$ cat src/rtl/seven_seg_scanner.sv
// ============================================================================
//  Module   : seven_seg_scanner
//  Brief    : 4-digit multiplexed common-anode 7-segment scanner with a
//             tear-free shadow register and a programmable slot divider.
//             Optional macro LEADING_ZERO_BLANK_EN blanks leading zero digits.
//  Revision : 1.0 - initial release
// ============================================================================
`default_nettype none

module seven_seg_scanner #(
    parameter int unsigned CLK_DIV = 100000,
    parameter logic [3:0]  DP_MASK = 4'b0100
) (
    input  logic        clk,
    input  logic        rst_n,
    input  logic [15:0] disp_data,
    input  logic        load,
    output logic [3:0]  an,
    output logic [6:0]  seg,
    output logic        dp,
    output logic        frame_done
);

    localparam int unsigned     CNT_W      = $clog2(CLK_DIV);
    localparam logic [CNT_W-1:0] C_DIV_LAST = CNT_W'(CLK_DIV - 1);
    localparam logic [6:0]      C_SEG_OFF  = 7'h7F;

    logic [CNT_W-1:0] div_cnt_q, div_cnt_d;
    logic [1:0]       idx_q, idx_d;
    logic [15:0]      pending_q, pending_d;
    logic             pend_vld_q, pend_vld_d;
    logic [15:0]      shadow_q, shadow_d;
    logic [3:0]       an_q, an_d;
    logic [6:0]       seg_q, seg_d;
    logic             dp_q, dp_d;
    logic             frame_done_q, frame_done_d;

    logic             w_tick;
    logic             w_boundary;
    logic             w_blank;
    logic [3:0]       w_nibble;

    function automatic logic [6:0] hex_to_seg(input logic [3:0] nib);
        logic [6:0] s;
        s = C_SEG_OFF;
        case (nib)
            4'h0: s = 7'h40;
            4'h1: s = 7'h79;
            4'h2: s = 7'h24;
            4'h3: s = 7'h30;
            4'h4: s = 7'h19;
            4'h5: s = 7'h12;
            4'h6: s = 7'h02;
            4'h7: s = 7'h78;
            4'h8: s = 7'h00;
            4'h9: s = 7'h10;
            4'hA: s = 7'h08;
            4'hB: s = 7'h03;
            4'hC: s = 7'h46;
            4'hD: s = 7'h21;
            4'hE: s = 7'h06;
            4'hF: s = 7'h0E;
            default: s = C_SEG_OFF;
        endcase
        return s;
    endfunction

    // Slot divider and digit index
    always_comb begin
        w_tick    = (div_cnt_q == C_DIV_LAST);
        div_cnt_d = w_tick ? '0 : div_cnt_q + CNT_W'(1);
        idx_d     = w_tick ? idx_q + 2'd1 : idx_q;
        w_boundary = w_tick && (idx_q == 2'd3);
    end

    // A load landing on the boundary bypasses pending straight into shadow.
    always_comb begin
        pending_d  = load ? disp_data : pending_q;
        pend_vld_d = pend_vld_q;
        shadow_d   = shadow_q;
        if (w_boundary) begin
            pend_vld_d = 1'b0;
            if (load) begin
                shadow_d = disp_data;
            end else if (pend_vld_q) begin
                shadow_d = pending_q;
            end
        end else if (load) begin
            pend_vld_d = 1'b1;
        end
        frame_done_d = w_boundary;
    end

    // Outputs are computed from the next index and next shadow so they move with idx.
    always_comb begin
        w_nibble = shadow_d[{idx_d, 2'b00} +: 4];
`ifdef LEADING_ZERO_BLANK_EN
        w_blank  = (idx_d != 2'd0) && ((shadow_d >> {idx_d, 2'b00}) == 16'h0000);
`else
        w_blank  = 1'b0;
`endif
        if (w_blank) begin
            an_d  = 4'hF;
            seg_d = C_SEG_OFF;
            dp_d  = 1'b1;
        end else begin
            an_d  = ~(4'b0001 << idx_d);
            seg_d = hex_to_seg(w_nibble);
            dp_d  = ~DP_MASK[idx_d];
        end
    end

    always_ff @(posedge clk or negedge rst_n) begin
        if (!rst_n) begin
            div_cnt_q    <= '0;
            idx_q        <= 2'd0;
            pending_q    <= 16'h0000;
            pend_vld_q   <= 1'b0;
            shadow_q     <= 16'h0000;
            an_q         <= 4'hF;
            seg_q        <= C_SEG_OFF;
            dp_q         <= 1'b1;
            frame_done_q <= 1'b0;
        end else begin
            div_cnt_q    <= div_cnt_d;
            idx_q        <= idx_d;
            pending_q    <= pending_d;
            pend_vld_q   <= pend_vld_d;
            shadow_q     <= shadow_d;
            an_q         <= an_d;
            seg_q        <= seg_d;
            dp_q         <= dp_d;
            frame_done_q <= frame_done_d;
        end
    end

    assign an         = an_q;
    assign seg        = seg_q;
    assign dp         = dp_q;
    assign frame_done = frame_done_q;

endmodule

`default_nettype wire
$ cat config.mk
export PLATFORM = ihp-sg13g2
export DESIGN_NAME = seven_seg_scanner
export DESIGN_NICKNAME = d
export VERILOG_FILES = /design/src/rtl/seven_seg_scanner.sv
export SDC_FILE = /design/constraint.sdc
export NUM_CORES = 1
export LEC_CHECK = 0
export ABC_AREA = 1
export BUFFER_PORTS_ARGS = -buffer_cell sg13g2_buf_2
export CORE_ASPECT_RATIO = 1.2
export CORE_MARGIN = 24
export CORE_UTILIZATION = 45
export DETAILED_ROUTE_END_ITERATION = 10
export PLACE_DENSITY = 0.67
export SLEW_MARGIN = 10
export SYNTH_ARGS = -nofsm -noshare
export SYNTH_HDL_FRONTEND = slang
export SYNTH_SLANG_ARGS = --single-unit
export TNS_END_PERCENT = 30
$ cat constraint.sdc
create_clock -name clk -period 3.4 [get_ports clk]
set_input_delay 0.34 -clock clk [delete_from_list [all_inputs] [get_ports clk]]
set_output_delay 0.34 -clock clk [all_outputs]
set_load 0.01 [all_outputs]
$ cat ihp-sg13g2_excerpts/config.mk
# Some lines of ihp-sg13g2/config.mk
# A value set with ?= is a default, which the design's own settings replace.
export DONT_USE_CELLS += \
sg13g2_lgcp_1 \
sg13g2_sighold \
sg13g2_slgcp_1 \
sg13g2_dfrbp_2
export IO_PLACER_V ?= Metal2
export IO_PLACER_H ?= Metal3
export MIN_ROUTING_LAYER    ?= Metal2
export MAX_ROUTING_LAYER    ?= Metal5
$ cat ihp-sg13g2_excerpts/tech.lef
# Some lines of ihp-sg13g2/lef/sg13g2_tech.lef
LAYER Metal2
  TYPE ROUTING ;
  DIRECTION VERTICAL ;
  PITCH 0.48 ;
  WIDTH 0.20 ;
END Metal2
LAYER Metal3
  TYPE ROUTING ;
  DIRECTION HORIZONTAL ;
  PITCH 0.42 ;
  WIDTH 0.20 ;
END Metal3
LAYER Metal4
  TYPE ROUTING ;
  DIRECTION VERTICAL ;
  PITCH 0.48 ;
  WIDTH 0.20 ;
END Metal4
LAYER Metal5
  TYPE ROUTING ;
  DIRECTION HORIZONTAL ;
  PITCH 0.42 ;
  WIDTH 0.20 ;
END Metal5
# Some lines of ihp-sg13g2/lef/sg13g2_stdcell.lef
SITE CoreSite
  CLASS CORE ;
  SIZE 0.48 BY 3.78 ;
END CoreSite
$ cat ihp-sg13g2_excerpts/setRC.tcl
# Some lines of ihp-sg13g2/setRC.tcl
# kohm/um and pF/um, for estimates until the routed wires are extracted.
set_layer_rc -layer Metal2 -resistance 2.53519E-03 -capacitance 1.69121E-04
set_layer_rc -layer Metal3 -resistance 1.54329E-03 -capacitance 1.82832E-04
set_layer_rc -layer Metal4 -resistance 6.31424E-04 -capacitance 1.66454E-04
set_layer_rc -layer Metal5 -resistance 6.84051E-04 -capacitance 8.57431E-05
set_wire_rc -signal -resistance 2.07259E-03 -capacitance 1.73072E-04
set_wire_rc -clock -resistance 2.48603E-03 -capacitance 1.44812E-04
$ cat ihp-sg13g2_excerpts/cells.lib
/* An excerpt, not the whole library; the values are those that the flow read. Cells: for some kinds
   of gate, the type with the most instances after synthesis (run 1). Some cells of the worst setup
   path after synthesis (run 1) are included. Some of that path's arcs have their delay table, in
   full. Further tables are examples, with their first few index points only. Everything else is
   left out. */
/* ihp-sg13g2/lib/sg13g2_stdcell_typ_1p20V_25C.lib */
library (sg13g2_stdcell_typ_1p20V_25C) {
  delay_model : table_lookup;
  capacitive_load_unit (1,pf);
  leakage_power_unit : "1pW";
  time_unit : "1ns";
  voltage_unit : "1V";
  input_threshold_pct_fall : 50;
  input_threshold_pct_rise : 50;
  nom_temperature : 25;
  nom_voltage : 1.2;
  output_threshold_pct_fall : 50;
  output_threshold_pct_rise : 50;
  slew_lower_threshold_pct_fall : 20;
  slew_lower_threshold_pct_rise : 20;
  slew_upper_threshold_pct_fall : 80;
  slew_upper_threshold_pct_rise : 80;
  operating_conditions (sg13g2_stdcell_typ_1p20V_25C) {
    process : 1;
    temperature : 25;
    voltage : 1.2;
  }
  power_lut_template (POWER_7x7ds1) {
    variable_1 : input_transition_time;
    variable_2 : total_output_net_capacitance;
  }
  lu_table_template (TIMING_DELAY_7x7ds1) {
    variable_1 : input_net_transition;
    variable_2 : total_output_net_capacitance;
  }
  power_lut_template (passive_POWER_7x1ds1) {
    variable_1 : input_transition_time;
  }
  cell (sg13g2_buf_4) {
    area : 14.5152;
    pin (X) {
      direction : "output";
      function : "A";
      timing () {
        related_pin : "A";
        timing_sense : positive_unate;
        timing_type : combinational;
        cell_fall (TIMING_DELAY_7x7ds1) {
          index_1 ("0.0186, 0.0966, 0.174, 0.3294, 0.6408, 1.263, 2.5074");
          index_2 ("0.001, 0.0936, 0.156, 0.2592, 0.432, 0.72, 1.2");
          values ( \
            "0.0624446, 0.126646, 0.162059, 0.219971, 0.3164, 0.47678, 0.744084", \
            "0.0998451, 0.165055, 0.200625, 0.258456, 0.354944, 0.515315, 0.782426", \
            "0.124525, 0.191821, 0.227359, 0.285247, 0.381483, 0.541902, 0.809068", \
            "0.159644, 0.231784, 0.267445, 0.325087, 0.421314, 0.581694, 0.848629", \
            "0.206049, 0.287523, 0.324136, 0.381138, 0.476863, 0.636349, 0.903047", \
            "0.260422, 0.356317, 0.393672, 0.451581, 0.546171, 0.704788, 0.970741", \
            "0.316414, 0.433542, 0.476436, 0.536923, 0.632485, 0.792146, 1.05667" \
          );
        }
      }
    }
    pin (A) {
      direction : "input";
      capacitance : 0.00370215;
    }
  }
  cell (sg13g2_dfrbpq_1) {
    area : 48.9888;
    cell_leakage_power : 510.516;
    pin (Q) {
      direction : "output";
      function : "IQ";
      timing () {
        related_pin : "CLK";
        timing_sense : non_unate;
        timing_type : rising_edge;
        cell_rise (TIMING_DELAY_7x7ds1) {
          index_1 ("0.0186, 0.0966, 0.174, 0.3294, 0.6408, 1.263, 2.5074");
          index_2 ("0.001, 0.0234, 0.039, 0.0648, 0.108, 0.18, 0.3");
          values ( \
            "0.156312, 0.221556, 0.264872, 0.336742, 0.456284, 0.655461, 0.98727", \
            "0.193883, 0.259702, 0.303134, 0.374646, 0.494267, 0.693571, 1.02603", \
            "0.219552, 0.28525, 0.328671, 0.400172, 0.519756, 0.718981, 1.05283", \
            "0.258003, 0.323679, 0.367198, 0.438686, 0.558207, 0.75734, 1.0894", \
            "0.313349, 0.378983, 0.422406, 0.494019, 0.613563, 0.812697, 1.14462", \
            "0.389671, 0.455303, 0.498808, 0.570266, 0.689911, 0.889149, 1.22102", \
            "0.492522, 0.55849, 0.601935, 0.673454, 0.793027, 0.992345, 1.32417" \
          );
        }
      }
    }
    pin (CLK) {
      direction : "input";
      capacitance : 0.00276968;
      internal_power () {
        rise_power (passive_POWER_7x1ds1) {
          index_1 ("0.0186, 0.0966");
          values ( \
            "0.0110468, 0.0106605" \
          );
        }
      }
    }
    pin (D) {
      direction : "input";
      capacitance : 0.00141962;
    }
    pin (RESET_B) {
      direction : "input";
      capacitance : 0.00508666;
    }
    ff (IQ,IQN) {
      clear : "RESET_B'";
      clocked_on : "CLK";
      next_state : "D";
    }
  }
  cell (sg13g2_inv_1) {
    area : 5.4432;
    cell_leakage_power : 63.0032;
    pin (Y) {
      direction : "output";
      function : "!(A)";
    }
    pin (A) {
      direction : "input";
      capacitance : 0.00286745;
    }
  }
  cell (sg13g2_nand2_1) {
    area : 7.2576;
    cell_leakage_power : 81.2456;
    pin (Y) {
      direction : "output";
      function : "!(A*B)";
      internal_power () {
        related_pin : "B";
        rise_power (POWER_7x7ds1) {
          index_1 ("0.0186, 0.0966");
          index_2 ("0.001, 0.0234");
          values ( \
            "0.00191815, 0.00206323", \
            "0.00176814, 0.00192937" \
          );
        }
      }
    }
    pin (A) {
      direction : "input";
      capacitance : 0.00288593;
    }
    pin (B) {
      direction : "input";
      capacitance : 0.00297812;
    }
  }
  cell (sg13g2_nor2_1) {
    area : 7.2576;
    cell_leakage_power : 82.9235;
    pin (Y) {
      direction : "output";
      function : "!(A+B)";
    }
    pin (A) {
      direction : "input";
      capacitance : 0.00304068;
    }
    pin (B) {
      direction : "input";
      capacitance : 0.00291906;
    }
  }
  cell (sg13g2_nor3_2) {
    area : 16.3296;
    pin (Y) {
      direction : "output";
      function : "!(A+B+C)";
      timing () {
        related_pin : "C";
        timing_sense : negative_unate;
        timing_type : combinational;
        cell_rise (TIMING_DELAY_7x7ds1) {
          index_1 ("0.0186, 0.0966, 0.174, 0.3294, 0.6408, 1.263, 2.5074");
          index_2 ("0.001, 0.0468, 0.078, 0.1296, 0.216, 0.36, 0.6");
          values ( \
            "0.0462979, 0.253526, 0.390759, 0.617562, 0.997037, 1.62928, 2.68308", \
            "0.0695274, 0.282839, 0.420789, 0.648393, 1.02916, 1.66096, 2.71514", \
            "0.0837911, 0.313448, 0.451341, 0.678827, 1.05892, 1.69223, 2.74592", \
            "0.103388, 0.372808, 0.514885, 0.74282, 1.1224, 1.75539, 2.80949", \
            "0.131708, 0.469908, 0.631673, 0.872589, 1.25616, 1.88833, 2.94145", \
            "0.171893, 0.606864, 0.806901, 1.08925, 1.50625, 2.1514, 3.20189", \
            "0.229713, 0.794729, 1.05377, 1.40776, 1.91268, 2.63493, 3.73142" \
          );
        }
      }
    }
    pin (A) {
      direction : "input";
      capacitance : 0.00575969;
    }
    pin (B) {
      direction : "input";
      capacitance : 0.0057518;
    }
    pin (C) {
      direction : "input";
      capacitance : 0.00557185;
    }
  }
}
== Word level (Yosys, flattened, before mapping) ==
Memory sizes are Yosys's and may differ from the RTL's. A register that Yosys moved wholly into a read port is not among the register bits.
Index checks and enable logic that the tools add are counted.

* Register bits: 58
* ROM bits: 112
* Word-level logic and storage cells: 30
* Memories kept: 1
* Bits of input ports: 19

* Multiplexer cells: 9
* Shift operators: 2
* Add/sub/neg operators: 2
* Eq/ne operators: 2
* Reductions and logical operators: 3
* Magnitude comparators: 1
* Bitwise gates (word level): 2

{| class="wikitable"
|+ Memory list
! memory !! words !! width !! rd ports !! clocked after memory_dff !! write ports !! line !! RTL
|-
| (name not given) || 16 || 7 || 1 || 1 || 0 || 46 || <nowiki>case (nib)</nowiki>
|}

{| class="wikitable"
|+ Operators with widths
! kind !! number
|-
| 2-to-1 mux 16 bit || 3
|-
| adder 17 x 1 -> 17 bit (second input constant) || 1
|-
| == test 17 bit (second input constant) || 1
|-
| 2-to-1 mux 17 bit || 1
|-
| indexed part select 16 x 5 -> 4 bit || 1
|-
| NOT 4 bit || 1
|-
| << shifter 1 x 2 -> 4 bit (first input constant) || 1
|-
| < comparator 2 x 3 -> 1 bit (second input constant) || 1
|-
| 2-to-1 mux 1 bit || 3
|-
| adder 2 x 1 -> 2 bit (second input constant) || 1
|-
| binary-select mux 1 bit (select 2 bit) || 1
|-
| == test 2 bit (second input constant) || 1
|-
| 2-to-1 mux 2 bit || 1
|-
| nonzero test 2 bit || 1
|-
| logical AND 1 bit || 1
|-
| zero test 1 bit || 1
|-
| NOT 1 bit || 1
|}

== Logic depth before layout (Yosys ltp) ==
Gate-level depths: netlist (run 1).

* Depth in word-level cells: 5
* Gate-level depth with buffers: 17

== Worst setup path before layout (run 1) ==
No wires, ideal clock.

* Kind: flip-flop to flip-flop
* From: reg div_cnt_q[0]
* To: reg seg_q[1] (netlist: seg[1])
* Path slack: 1.840 ns
* Cell stages (with the launch flop): 14
* Data arrival time: 1.439 ns
* Buffers on the path: 2
* Clock period less this slack: 1.560 ns
* Cells stage by stage: dfrbpq_1 -> nand3_1 -> nor3_2 -> nand4_1 -> buf_4 -> buf_8 -> nand2_2 -> o21ai_1 -> nand2_2 -> nand2_2 -> nor2_2 -> nand3_1 -> nor2b_1 -> nor2_1

* Longest elaborated chain between the ends: 4
* Elaborated cells between the ends (all ways): 5
* Those cells by class: eq/ne: 1; shift: 1; mux: 2; reduce/logical: 1

{| class="wikitable"
|+ RTL lines
! item !! line !! RTL
|-
| from (decl) || 28 || <nowiki>logic [CNT_W-1:0] div_cnt_q, div_cnt_d;</nowiki>
|-
| from (signal assigned) || 125 || <nowiki>div_cnt_q <= div_cnt_d;</nowiki>
|-
| == test 17 bit || 70 || <nowiki>w_tick = (div_cnt_q == C_DIV_LAST);</nowiki>
|-
| logical AND 1 bit || 73 || <nowiki>w_boundary = w_tick && (idx_q == 2'd3);</nowiki>
|-
| 2-to-1 mux 16 bit || 81 || <nowiki>if (w_boundary) begin</nowiki>
|-
| net shadow_d[11] || 32 || <nowiki>logic [15:0] shadow_q, shadow_d;</nowiki>
|-
| indexed part select 16 x 5 -> 4 bit || 96 || <nowiki>w_nibble = shadow_d[{idx_d, 2'b00} +: 4];</nowiki>
|-
| to (decl) || 34 || <nowiki>logic [6:0] seg_q, seg_d;</nowiki>
|}

The timed path passes the listed nets, and every way through them passes these cells.
A chain may end at the register's enable or synchronous reset.

== Final worst setup path (run 1) ==
* From: reg div_cnt_q[1]
* To: reg seg_q[6] (netlist: seg[6])

Same word-level chain as after synthesis.

== Cells and area after synthesis (run 1), for the excerpt's cell types ==
{| class="wikitable"
|+ Instances and area
! cell !! number !! area of all instances (sq um)
|-
| nand2_1 || 97 || 704.0
|-
| dfrbpq_1 || 64 || 3,135.3
|-
| inv_1 || 56 || 304.8
|-
| nor2_1 || 33 || 239.5
|-
| nor3_2 || 3 || 49.0
|-
| buf_4 || 2 || 29.0
|-
| types not in the excerpt (20) || 155 || 1,574.7
|-
| total || 410 || 6,036.4
|}

== Slew, load and delay along the worst setup path after synthesis (run 1) ==
No wires, ideal clock.

* Kind: flip-flop to flip-flop
* Clock arrival at the launching flip-flop: 0.0000 ns

{| class="wikitable"
|+ Arc by arc
! cell !! pins !! edges !! slew at the input (ns) !! output load (pF) !! cell delay (ns) !! output arrival (ns)
|-
| dfrbpq_1 || CLK to Q || rise to rise || 0.0000 || 0.0146 || 0.1870 || 0.1870
|-
| nand3_1 || A to Y || rise to fall || 0.0695 || 0.0156 || 0.1539 || 0.3409
|-
| nor3_2 || C to Y || fall to rise || 0.1533 || 0.0277 || 0.2115 || 0.5524
|-
| nand4_1 || D to Y || rise to fall || 0.2176 || 0.0036 || 0.1555 || 0.7079
|-
| buf_4 || A to X || fall to fall || 0.0891 || 0.0379 || 0.1222 || 0.8300
|-
| buf_8 || A to X || fall to fall || 0.0450 || 0.0325 || 0.0868 || 0.9168
|-
| nand2_2 || A to Y || fall to rise || 0.0285 || 0.0033 || 0.0263 || 0.9431
|-
| o21ai_1 || B1 to Y || rise to fall || 0.0234 || 0.0069 || 0.0572 || 1.0003
|-
| nand2_2 || A to Y || fall to rise || 0.0611 || 0.0057 || 0.0387 || 1.0390
|-
| nand2_2 || A to Y || rise to fall || 0.0328 || 0.0055 || 0.0417 || 1.0807
|-
| nor2_2 || B to Y || fall to rise || 0.0316 || 0.0265 || 0.1141 || 1.1948
|-
| nand3_1 || A to Y || rise to fall || 0.1267 || 0.0053 || 0.1053 || 1.3002
|-
| nor2b_1 || B_N to Y || fall to fall || 0.0850 || 0.0031 || 0.0924 || 1.3926
|-
| nor2_1 || A to Y || fall to rise || 0.0258 || 0.0014 || 0.0465 || 1.4391
|}

* Data arrival time: 1.4391 ns
* Required time: 3.2791 ns
* Path slack: 1.8400 ns

==> results.txt, run 1 <==
Post-cts repair resize count: 0
Complex-gate fraction of the synthesized area: 0.103
Final period utilization: 0.683
Vias/cell: 5.68
Cell row count: 32
Detailed-route DRC error count: 0
Crit Path Class: flip-flop to flip-flop
Routed WL per cell: 21.4 um
WL Metal3: 4.14 mm
Routed length on Metal4: 134 um
Largest net degree at the start of global routing: 17
Buffers on Ports: 31
Largest family of logic cells by synthesized area: simple AND/OR/NAND/NOR gates
Top cell type's share of synthesized area: 0.519
Syn Nets: 429
# IOs: 32
R2r endpoint: seg[6]$_DFF_PN1_
Clock latency on the worst-skew pair: 330 ps
Worst R2R Start: div_cnt_q[1]$_DFF_PN0_
Routed Antenna Nets: 0
Total power: 1.61 mW
CP max stage cell: nor3_2
Crit path max fanout: 8
Reg-to-reg setup timing slack: 1080 ps
FF+latch area: 3140 sq um
Vias in the first global route: 2837
Netlist cell types: 26
Hold_buf cts: 0
Core area: 12800 sq um
Wl on Metal2: 5.78 mm
Worst path cell trace: nand3_1 -> nor3_2 -> nand4_1 -> buf_1 -> buf_1 -> buf_1 -> buf_1 -> nand2_1 -> o21ai_1 -> nand2_1 -> nand2_1 -> nor2_2 -> inv_2 -> nand2_1 -> nand2_1 -> a21oi_1
Most Frequent Cell on Critical Path: nand2_1
Failing checks: max-fanout violations
Initial antenna violation count: 0
Die height: 175 um
Setup Buffers After CTS: 0
Leading area contributor after synthesis: dfrbpq_1
Highest clock rate: 0.431 GHz
Initial Util: 0.473
XOR/XNOR share of the synthesized area: 0.0216
CTS Buf Count: 17
Final hold violations: 0
Post-route minimum period: 2320 ps
Slew Limit Fails: 0
TNS Setup: 0 ps
TritonRoute pass-1 iters: 4
Nets: 492
Type of the tightest min-delay check: input port to async pin
Crit start category: flip-flop
Clock sinks: 64
CP Capture Type: flip-flop
Worst reg-to-reg path cell count: 16
Critical Path AT: 2530 ps
Drt first-iter violations: 142
Die width: 154 um
Total gr overflow: 0
Final setup skew: 4.72 ps
Largest cells by area after synthesis: dfrbpq_1 52%, nand2_1 12%, inv_1 5.0%
Register area share after synthesis: 0.519
Max-fanout violation count: 1
VDD IR max: 0.00238 V
DP HPWL: 7.94 mm
Placed insts: 454
Syn. warnings: 1
Tot GR Track Use: 0.0546
Routed wire length: 10.1 mm
Via Count: 2677
Status: finished with violations
Share of layout cells above drive strength 1: 0.151
Area growth syn-to-layout: 12.2%
CTS H-Tree Depth: 4
Setup Viol. Count Final: 0
Flops & latches, synth: 64
Ys flop type: dfrbpq_1
Final GP Congestion: 0.483
Clk pin slew, worst setup/hold paths: 30 ps
Relative slew slack: 0.893
Power Density: 237 nW/um^2
RSZ-0062 raised after global routing: false
Global-route wire length before repair: 16.9 mm
MaxCap Viol Count: 0
Root buf cell: buf_4
Antenna diode count: 0
Max incr delay on CP: 260 ps
Well Taps: 0
LEAKAGE: 404 nW
Most frequent cells in the layout: 97 x nand2_1, 64 x dfrbpq_1, 56 x inv_1, 33 x nor2_1
Least-Margin Pin Slew: 268 ps
Maximum buffer depth of the clock tree: 2
Die footprint: 26900 sq um
Final Non-Filler Cells: 471
Syn_area_per_cell: 14.7 sq um
Footprint of the multi-input gates: 2460 sq um
Mapped Cells: 410
Simple-Gate Fraction of Synth Area: 0.268
CTS tree: built
Mapped Area: 6040 sq um
Post-synthesis mux area share: 0.0150
Commonest non-fill, non-tap cell in the layout: nand2_1
Fill count: 764
Critical path required time: 3610 ps
[how the worst max path moves through the flow]
stage               slack, ps          endpoint                   start
detailed placement       1080  seg[6]$_DFF_PN1_  div_cnt_q[0]$_DFF_PN0_
finish                   1080  seg[6]$_DFF_PN1_  div_cnt_q[1]$_DFF_PN0_
global placement         1190  seg[1]$_DFF_PN1_  div_cnt_q[0]$_DFF_PN0_
CTS                      1060  seg[6]$_DFF_PN1_  div_cnt_q[1]$_DFF_PN0_
floorplan                1840  seg[1]$_DFF_PN1_  div_cnt_q[0]$_DFF_PN0_
global route              750  seg[3]$_DFF_PN1_  div_cnt_q[1]$_DFF_PN0_
[per-layer routing]
layer | track usage | up-vias | part of all wire
Metal5 | 0 | - | 0
Metal4 | 0.000335 | 0 | 0.013
Metal3 | 0.0824 | 34 | 0.41
Metal2 | 0.142 | 1174 | 0.57
Metal1 | - | 1469 | -
[sequential cells by signal (all words and copies together), names as in the netlist]
name and cells:
div_cnt_q 17, pending_q 16, shadow_q 16, seg 7
an 4, idx_q 2, frame_done 1, pend_vld_q 1
[worst max-delay path: cells and delay by family, from the launching register on]
kind            cells  cell delay [ps]
simple gates        9             1140
buf+inv             5              710
flops               1              200
compound gates      2              150
[logic make-up (layout without fill, tap and decap cells)]
| kind of cell | after synthesis | in the layout |
|---|---|---|
| buf+inv | 70 | 131 |
| flops | 64 | 64 |
| mux | 5 | 5 |
| compound gates | 64 | 64 |
| xor+xnor | 9 | 9 |
| simple gates | 198 | 198 |
[area by class of cell]
type	instances	area share
timing repair buffer	56	0.0683
multi-input combinational	276	0.364
inverter	58	0.0471
sequential	64	0.463
clock buffer	17	0.0579
[synthesized netlist by cell type, drive strengths merged, types with 9 or more instances]
library cell  instances
buf                  12
nand3                13
nor3                 17
nor2                 41
o21ai                31
nand2b                9
inv                  58
a21oi                21
nand2               106
dfrbpq               64
[through the flow]
step | hold slack (ps) | area [sq um] | worst slack, ps | util
2_1_floorplan | 259 | 6040 | 1840 | -
3_3_place_gp | 271 | 6380 | 1190 | 0.500
3_5_place_dp | 277 | 6380 | 1080 | 0.500
4_1_cts | 175 | 6770 | 1060 | 0.530
5_1_grt | 159 | 6770 | 746 | 0.530
6_report | 182 | 6770 | 1080 | 0.530
[report_power, final]
part / switching, mW / internal, mW
clock network: 0.202 / 0.354
registers: 0.00429 / 0.993
logic: 0.0306 / 0.0213
(Power assumes the default switching activity.)
==> run 2, diff against run 1 <==
==> constraint.sdc (replaced) <==
create_clock -name clk -period 2.2 [get_ports clk]
set_input_delay 0.22 -clock clk [delete_from_list [all_inputs] [get_ports clk]]
set_output_delay 0.22 -clock clk [all_outputs]
set_load 0.01 [all_outputs]
==> run 2 against run 1 <==
Compared with the run above:
- the run still ends with max-fanout violations unresolved
- global-route usage about the same
- sequential cell count unchanged
- critical path depth is 1 lower
- design area up 0.21%
- first-iteration DRC count is 3.5% lower
- critical endpoint is now seg[0]$_DFF_PN1_
==> results.txt, run 2 (same netlist as run 1, synthesis figures left out) <==
Largest net degree at the start of global routing: 17 (unchanged)
Metal2 GRT Util: 0.138 (-0.00452)
RSZ-0062 raised after global routing: false
Buffers on Ports: 31 (unchanged)
Routed wire length: 9.97 mm (-0.92%)
Core area: 12800 sq um (unchanged)
Max-fanout violation count: 1 (unchanged)
Via Count: 2675 (-0.075%)
Most Frequent Cell on Critical Path: nand2_1
Most frequent cells in the layout: 97 x nand2_1, 64 x dfrbpq_1, 56 x inv_1, 35 x buf_2, 33 x nor2_1
Well Taps: 0 (unchanged)
Status: finished with violations
Setup Viol. Count Final: 0 (unchanged)
Nets: 493 (+0.20%)
Global-route wire length before repair: 16.7 mm (-1.2%)
Detailed-route DRC error count: 0 (unchanged)
Total gr overflow: 0 (unchanged)
Antenna diode count: 0 (unchanged)
Post-route minimum period: 1890 ps (-435 ps)
Tot GR Track Use: 0.0545 (-0.0000734)
CP max stage cell: dfrbpq_1
Slew Limit Fails: 0 (unchanged)
Final Util: 0.531 (+0.00114)
Wl on Metal2: 5.52 mm (-4.5%)
Hold_buf cts: 0 (unchanged)
Global route hottest layer: Metal2
Highest clock rate: 0.530 GHz (+23%)
Setup Buffers After CTS: 0 (unchanged)
Crit path max fanout: 7 (-1)
Final GP Congestion: 0.480 (-0.72%)
Maximum buffer depth of the clock tree: 2 (unchanged)
Sequential share of power: 0.622 (about the same)
Drt first-iter violations: 137 (-3.5%)
Worst path cell trace: nand3_1 -> nor3_2 -> buf_1 -> nand2_1 -> nand2_1 -> nand2_2 -> nor2_2 -> nor2b_1 -> nor2_1 -> nand2_1 -> nand2_2 -> nand2_1 -> nand2_1 -> nor2_2 -> nor2b_1
Clock sinks: 64 (unchanged)
Final hold violations: 0 (unchanged)
Routed length on Metal4: 185 um (+38%)
Clk pin slew, worst setup/hold paths: 30 ps (about the same)
# IOs: 32 (unchanged)
Failing checks: max-fanout violations
Type of the tightest min-delay check: input port to flip-flop
DP HPWL: 7.87 mm (-0.82%)
CTS H-Tree Depth: 4 (unchanged)
Footprint of the multi-input gates: 2460 sq um (unchanged)
Critical Path AT: 2100 ps (-430 ps)
Clock latency on the worst-skew pair: 330 ps (about the same)
Crit start category: flip-flop
TritonRoute pass-1 iters: 4 (unchanged)
Root buf cell: buf_4
Initial Util: 0.473 (unchanged)
Post-cts repair resize count: 0 (unchanged)
Die footprint: 26900 sq um (unchanged)
Relative slew slack: 0.900 (+0.00662)
Internal Pwr Total: 2.11 mW (+55%)
CP Capture Type: flip-flop
Top Family by Delay on Critical Path: simple AND/OR/NAND/NOR gates
VDD IR max: 0.00312 V (+31%)
Final setup margin: 313 ps (-765 ps)
Share of layout cells above drive strength 1: 0.159 (+0.00816)
Initial antenna violation count: 0 (unchanged)
Fill count: 752 (-1.6%)
Place WS: 329 ps (-755 ps)
Crit Path Class: flip-flop to flip-flop
TNS Setup: 0 ps (unchanged)
Final period utilization: 0.858 (+0.175)
Max reg flops: 17 (unchanged)
Power Density: 365 nW/um^2 (+54%)
Area growth syn-to-layout: 12.4%
Metal3 usage: 0.0857 (+0.00325)
WL Metal3: 4.26 mm (+2.8%)
Routed WL per cell: 21.1 um (-1.1%)
Commonest non-fill, non-tap cell in the layout: nand2_1
Clock power frac: 0.346 (about the same)
Metal4 usage in global routing: 0.000335 (unchanged)
Routed Antenna Nets: 0 (unchanged)
Die height: 175 um (unchanged)
Sw Ratio: 0.147 (-0.000935)
Die width: 154 um (unchanged)
P_sw: 0.364 mW (+53%)
Buf/Inv on CP: 1 (-4)
Max incr delay on CP: 220 ps (-40 ps)
CTS tree: built
Top flop regs: div_cnt_q x17, pending_q x16, shadow_q x16
MaxCap Viol Count: 0 (unchanged)
LEAKAGE: 404 nW (+0.19%)
Register name with the most flops: div_cnt_q
Worst Hold Slack: 70.0 ps (-112 ps)
Least-Margin Pin Slew: 251 ps (-16.6 ps)
FF+latch area: 3140 sq um (unchanged)
Total power: 2.48 mW (+54%)
Critical path required time: 2420 ps (-1190 ps)
Final setup skew: 4.18 ps (-0.538 ps)
Vias in the first global route: 2826 (-0.39%)
CTS Buf Count: 17 (unchanged)
Cell row count: 32 (unchanged)
Vias/cell: 5.67 (-0.29%)
Comb power frac: 0.033 (about the same)
[run 2: changes by cell type in the layout (fill, tap and decap cells not counted)]
cell / before / now
buf_2: 31 / 35
buf_1: 25 / 22
[run 2: metal layers]
metal | vias to the layer above | share of wire
Metal1 | 1468 | -
Metal2 | 1176 | 0.55
Metal3 | 31 | 0.43
Metal4 | 0 | 0.019
Metal5 | - | 0
[run 2: path summary, 6_finish.rpt]
path / start / to / slack, ps / cells after the start
hold / removal: disp_data[3] / pending_q[3]$_DFFE_PN0P_ / 70 / 3
hold reg to reg: div_cnt_q[3]$_DFF_PN0_ / div_cnt_q[3]$_DFF_PN0_ / 280 / 1
setup reg to reg: div_cnt_q[0]$_DFF_PN0_ / seg[0]$_DFF_PN1_ / 310 / 15
setup / recovery: div_cnt_q[0]$_DFF_PN0_ / seg[0]$_DFF_PN1_ / 310 / 15
max in group asynchronous: rst_n / div_cnt_q[8]$_DFF_PN0_ / 1540 / 3
min in group asynchronous: rst_n / pending_q[7]$_DFFE_PN0P_ / 140 / 1
[run 2: power by group through the flow]
stage                     clock, mW  sequential (mW)  combinational [mW]
after floorplan                   0             1.55              0.0413
after global placement            0             1.55              0.0803
after detailed placement          0             1.55              0.0817
after CTS                     0.879             1.54              0.0820
after global routing          0.928             1.54              0.0923
final                         0.857             1.54              0.0807
[run 2: tightest hold or removal path, delay by kind of cell]
family | cells | cell delay [ps]
AOI/OAI and AO/OA | 1 | 50
buffers and inverters | 2 | 90
[run 2: metrics by stage]
step	cells	instance area [sq um]
after CTS	472	6790
after global placement	455	6400
after global routing	472	6790
final	472	6790
after floorplan	410	6040
after detailed placement	455	6400
[run 2: final cells by class]
cell class / count / area share
Multi-Input combinational cell: 276 / 0.363
Inverter: 58 / 0.0470
Sequential cell: 64 / 0.462
Clock buffer: 17 / 0.0577
Timing Repair Buffer: 57 / 0.0703
==> run 3, diff against run 2 <==
--- a/config.mk
+++ b/config.mk
@@ -5,7 +5,6 @@
 export SDC_FILE = /design/constraint.sdc
 export NUM_CORES = 1
 export LEC_CHECK = 0
-export ABC_AREA = 1
 export BUFFER_PORTS_ARGS = -buffer_cell sg13g2_buf_2
 export CORE_ASPECT_RATIO = 1.2
 export CORE_MARGIN = 24
==> run 3 against run 2 <==
Compared with the run above:
- the run still ends with max-fanout violations unresolved
- clock skew down 0.56 ps
- critical endpoint is now seg[5]$_DFF_PN1_
- largest cell class unchanged
- sequential power about the same
- sequential share of layout area increased by 1.6 points
- worst setup slack got worse by 140 ps
- critical path type unchanged
- area after synthesis decreased by 3.6%
- global-route usage shrank 0.20 points
==> results.txt, run 3 <==
Routed wire length: 9.47 mm (-5.0%)
Placed insts: 350 (-23%)
Drt first-iter violations: 180 (+31%)
Final setup skew: 3.61 ps (-0.564 ps)
Antenna diode count: 0 (unchanged)
Critical Path AT: 2230 ps (+130 ps)
Syn Nets: 327 (-24%)
Netlist cell types: 32 (+23%)
Global-route wire length before repair: 15.5 mm (-7.1%)
Flops & latches, synth: 64 (unchanged)
Crit path max fanout: 6 (-1)
# IOs: 32 (unchanged)
Detailed-route DRC error count: 0 (unchanged)
DP HPWL: 7.17 mm (-9.0%)
Power Density: 379 nW/um^2 (+3.9%)
Register name with the most flops: div_cnt_q
RSZ-0062 raised after global routing: false
Clock latency on the worst-skew pair: 330 ps (about the same)
Die width: 152 um (-1.3%)
Post-route minimum period: 2030 ps (+143 ps)
Final hold violations: 0 (unchanged)
Failing checks: max-fanout violations
Critical path required time: 2400 ps (-20 ps)
Count leader, synth: dfrbpq_1
Share of layout cells above drive strength 1: 0.155 (-0.00401)
Max reg flops: 17 (unchanged)
Routed Antenna Nets: 0 (unchanged)
TNS Setup: 0 ps (unchanged)
Tot GR Track Use: 0.0525 (-0.00200)
Max-fanout violation count: 1 (unchanged)
Relative slew slack: 0.869 (-0.0310)
MaxCap Viol Count: 0 (unchanged)
Largest family of logic cells by synthesized area: simple AND/OR/NAND/NOR gates
Vias/cell: 6.56 (+16%)
Top cell type's share of synthesized area: 0.539 (+0.0196)
Status: finished with violations
Final period utilization: 0.923 (+0.0651)
Total power: 2.49 mW (+0.51%)
Syn_area_per_cell: 18.9 sq um (+28%)
Least-Margin Pin Slew: 329 ps (+77.8 ps)
Slew Limit Fails: 0 (unchanged)
Clock sinks: 64 (unchanged)
Total gr overflow: 0 (unchanged)
VDD IR max: 0.00412 V (+32%)
Initial antenna violation count: 0 (unchanged)
Worst Hold Slack: 95.3 ps (+25.3 ps)
Routed WL per cell: 25.7 um (+22%)
Commonest non-fill, non-tap cell in the layout: dfrbpq_1
Root buf cell: buf_4
Initial Util: 0.464 (-0.00875)
Most frequent cells in the layout: 64 x dfrbpq_1, 34 x mux2_1, 34 x buf_2, 26 x inv_1, 22 x buf_1
Clk pin slew, worst setup/hold paths: 30 ps (about the same)
LEAKAGE: 408 nW (+0.88%)
Final GP Congestion: 0.490 (+2.2%)
CTS Buf Count: 17 (unchanged)
Leading area contributor after synthesis: dfrbpq_1
Mapped Cells: 308 (-25%)
Setup Viol. Count Final: 0 (unchanged)
Place WS: 162 ps (-168 ps)
XOR/XNOR share of the synthesized area: 0.0424 (+0.0208)
Via Count: 2415 (-9.7%)
Crit Path Class: flip-flop to flip-flop
Nets: 389 (-21%)
Crit start category: flip-flop
Register area share after synthesis: 0.539 (+0.0196)
Type of the tightest min-delay check: input port to flip-flop
Area growth syn-to-layout: 12.9%
Maximum buffer depth of the clock tree: 2 (unchanged)
CTS H-Tree Depth: 4 (unchanged)
Post-synthesis mux area share: 0.126 (+0.111)
Top flop regs: div_cnt_q x17, pending_q x16, shadow_q x16
Largest cells by area after synthesis: dfrbpq_1 54%, mux2_1 11%, o21ai_1 3.3%
CP Capture Type: flip-flop
Core area: 12500 sq um (-1.8%)
Synth cell count leaders: 64 x dfrbpq_1, 34 x mux2_1, 26 x inv_1
CTS tree: built
Well Taps: 0 (unchanged)
Final setup margin: 170 ps (-143 ps)
Final Non-Filler Cells: 368 (-22%)
Highest clock rate: 0.493 GHz (-7.1%)
Largest net degree at the start of global routing: 17 (unchanged)
Vias in the first global route: 2499 (-12%)
Ys flop type: dfrbpq_1
Cell row count: 32 (unchanged)
Buffers on Ports: 31 (unchanged)
TritonRoute pass-1 iters: 5 (+1)
Complex-gate fraction of the synthesized area: 0.0730 (-0.0301)
Die footprint: 26200 sq um (-2.6%)
Die height: 173 um (-1.3%)
Syn. warnings: 1 (unchanged)
Mapped Area: 5820 sq um (-3.6%)
Simple-Gate Fraction of Synth Area: 0.176 (-0.0922)
run 3: cell types whose count changed after synthesis, moves of 8 or more:
| cell | previous run | this run |
|---|---|---|
| mux2_1 | 5 | 34 |
| nand2_1 | 97 | 16 |
| nand4_1 | 2 | 16 |
| o21ai_1 | 31 | 21 |
| inv_1 | 56 | 26 |
| a21oi_1 | 20 | 8 |
| nand2_2 | 9 | 1 |
| nor2_1 | 33 | 21 |
run 3: per-stage QoR:
step | utilization | cell area, sq um
6_report | 0.523 | 6560
4_1_cts | 0.523 | 6560
2_1_floorplan | - | 5820
3_5_place_dp | 0.492 | 6170
5_1_grt | 0.523 | 6560
3_3_place_gp | 0.492 | 6170
run 3: cell type report:
| type | count | area [sq um] |
|---|---|---|
| fill | 700 | 5980 |
| clock buffer | 17 | 392 |
| multi-input combinational | 205 | 2430 |
| timing repair buffer | 56 | 468 |
| inverter | 26 | 142 |
| sequential | 64 | 3140 |
run 3: power by group:
part	switching, mW	total [mW]	internal, mW
clock network	0.310	0.856	0.547
registers	0.00671	1.57	1.56
logic	0.0345	0.0679	0.0334
run 3: path summary, 6_finish.rpt:
kind	from	endpoint	slack, ps	cells after the start
max	div_cnt_q[8]$_DFF_PN0_	seg[5]$_DFF_PN1_	170	10
min	disp_data[10]	pending_q[10]$_DFFE_PN0P_	100	2
max reg2reg	div_cnt_q[8]$_DFF_PN0_	seg[5]$_DFF_PN1_	170	10
min reg2reg	div_cnt_q[11]$_DFF_PN0_	div_cnt_q[11]$_DFF_PN0_	290	1
max in group asynchronous	rst_n	an[3]$_DFF_PN1_	1460	4
min in group asynchronous	rst_n	shadow_q[10]$_DFF_PN0_	120	1
run 3: timing repair:
action	4_1_cts	5_1_grt
gates resized for setup	0	0
setup endpoints to repair	0	3
setup buffers	0	1
hold buffers	0	0
run 3: worst max-delay path, cell delays in order (launching register included):
cell	delay (ps)
dfrbpq_1	220
or4_1	260
or4_1	280
nor2_2	150
mux2_1	200
a221oi_1	160
a221oi_1	170
buf_1	140
o21ai_1	140
a21o_1	140
a22oi_1	50
run 3: per-layer routing:
metal   track usage  part of all wire  routed length, um
Metal2        0.135              0.53               4970
Metal3       0.0817              0.45               4250
Metal4     0.000179             0.026                242
Metal5            0                 0                  0
run 3: logic make-up (layout without fill, tap and decap cells):
group,count (synthesis),count (layout)
buffers and inverters,39,99
AO/OA/AOI/OAI,42,42
multiplexers,37,37
XOR/XNOR,17,17
flip-flops,64,64
AND/OR/NAND/NOR,109,109
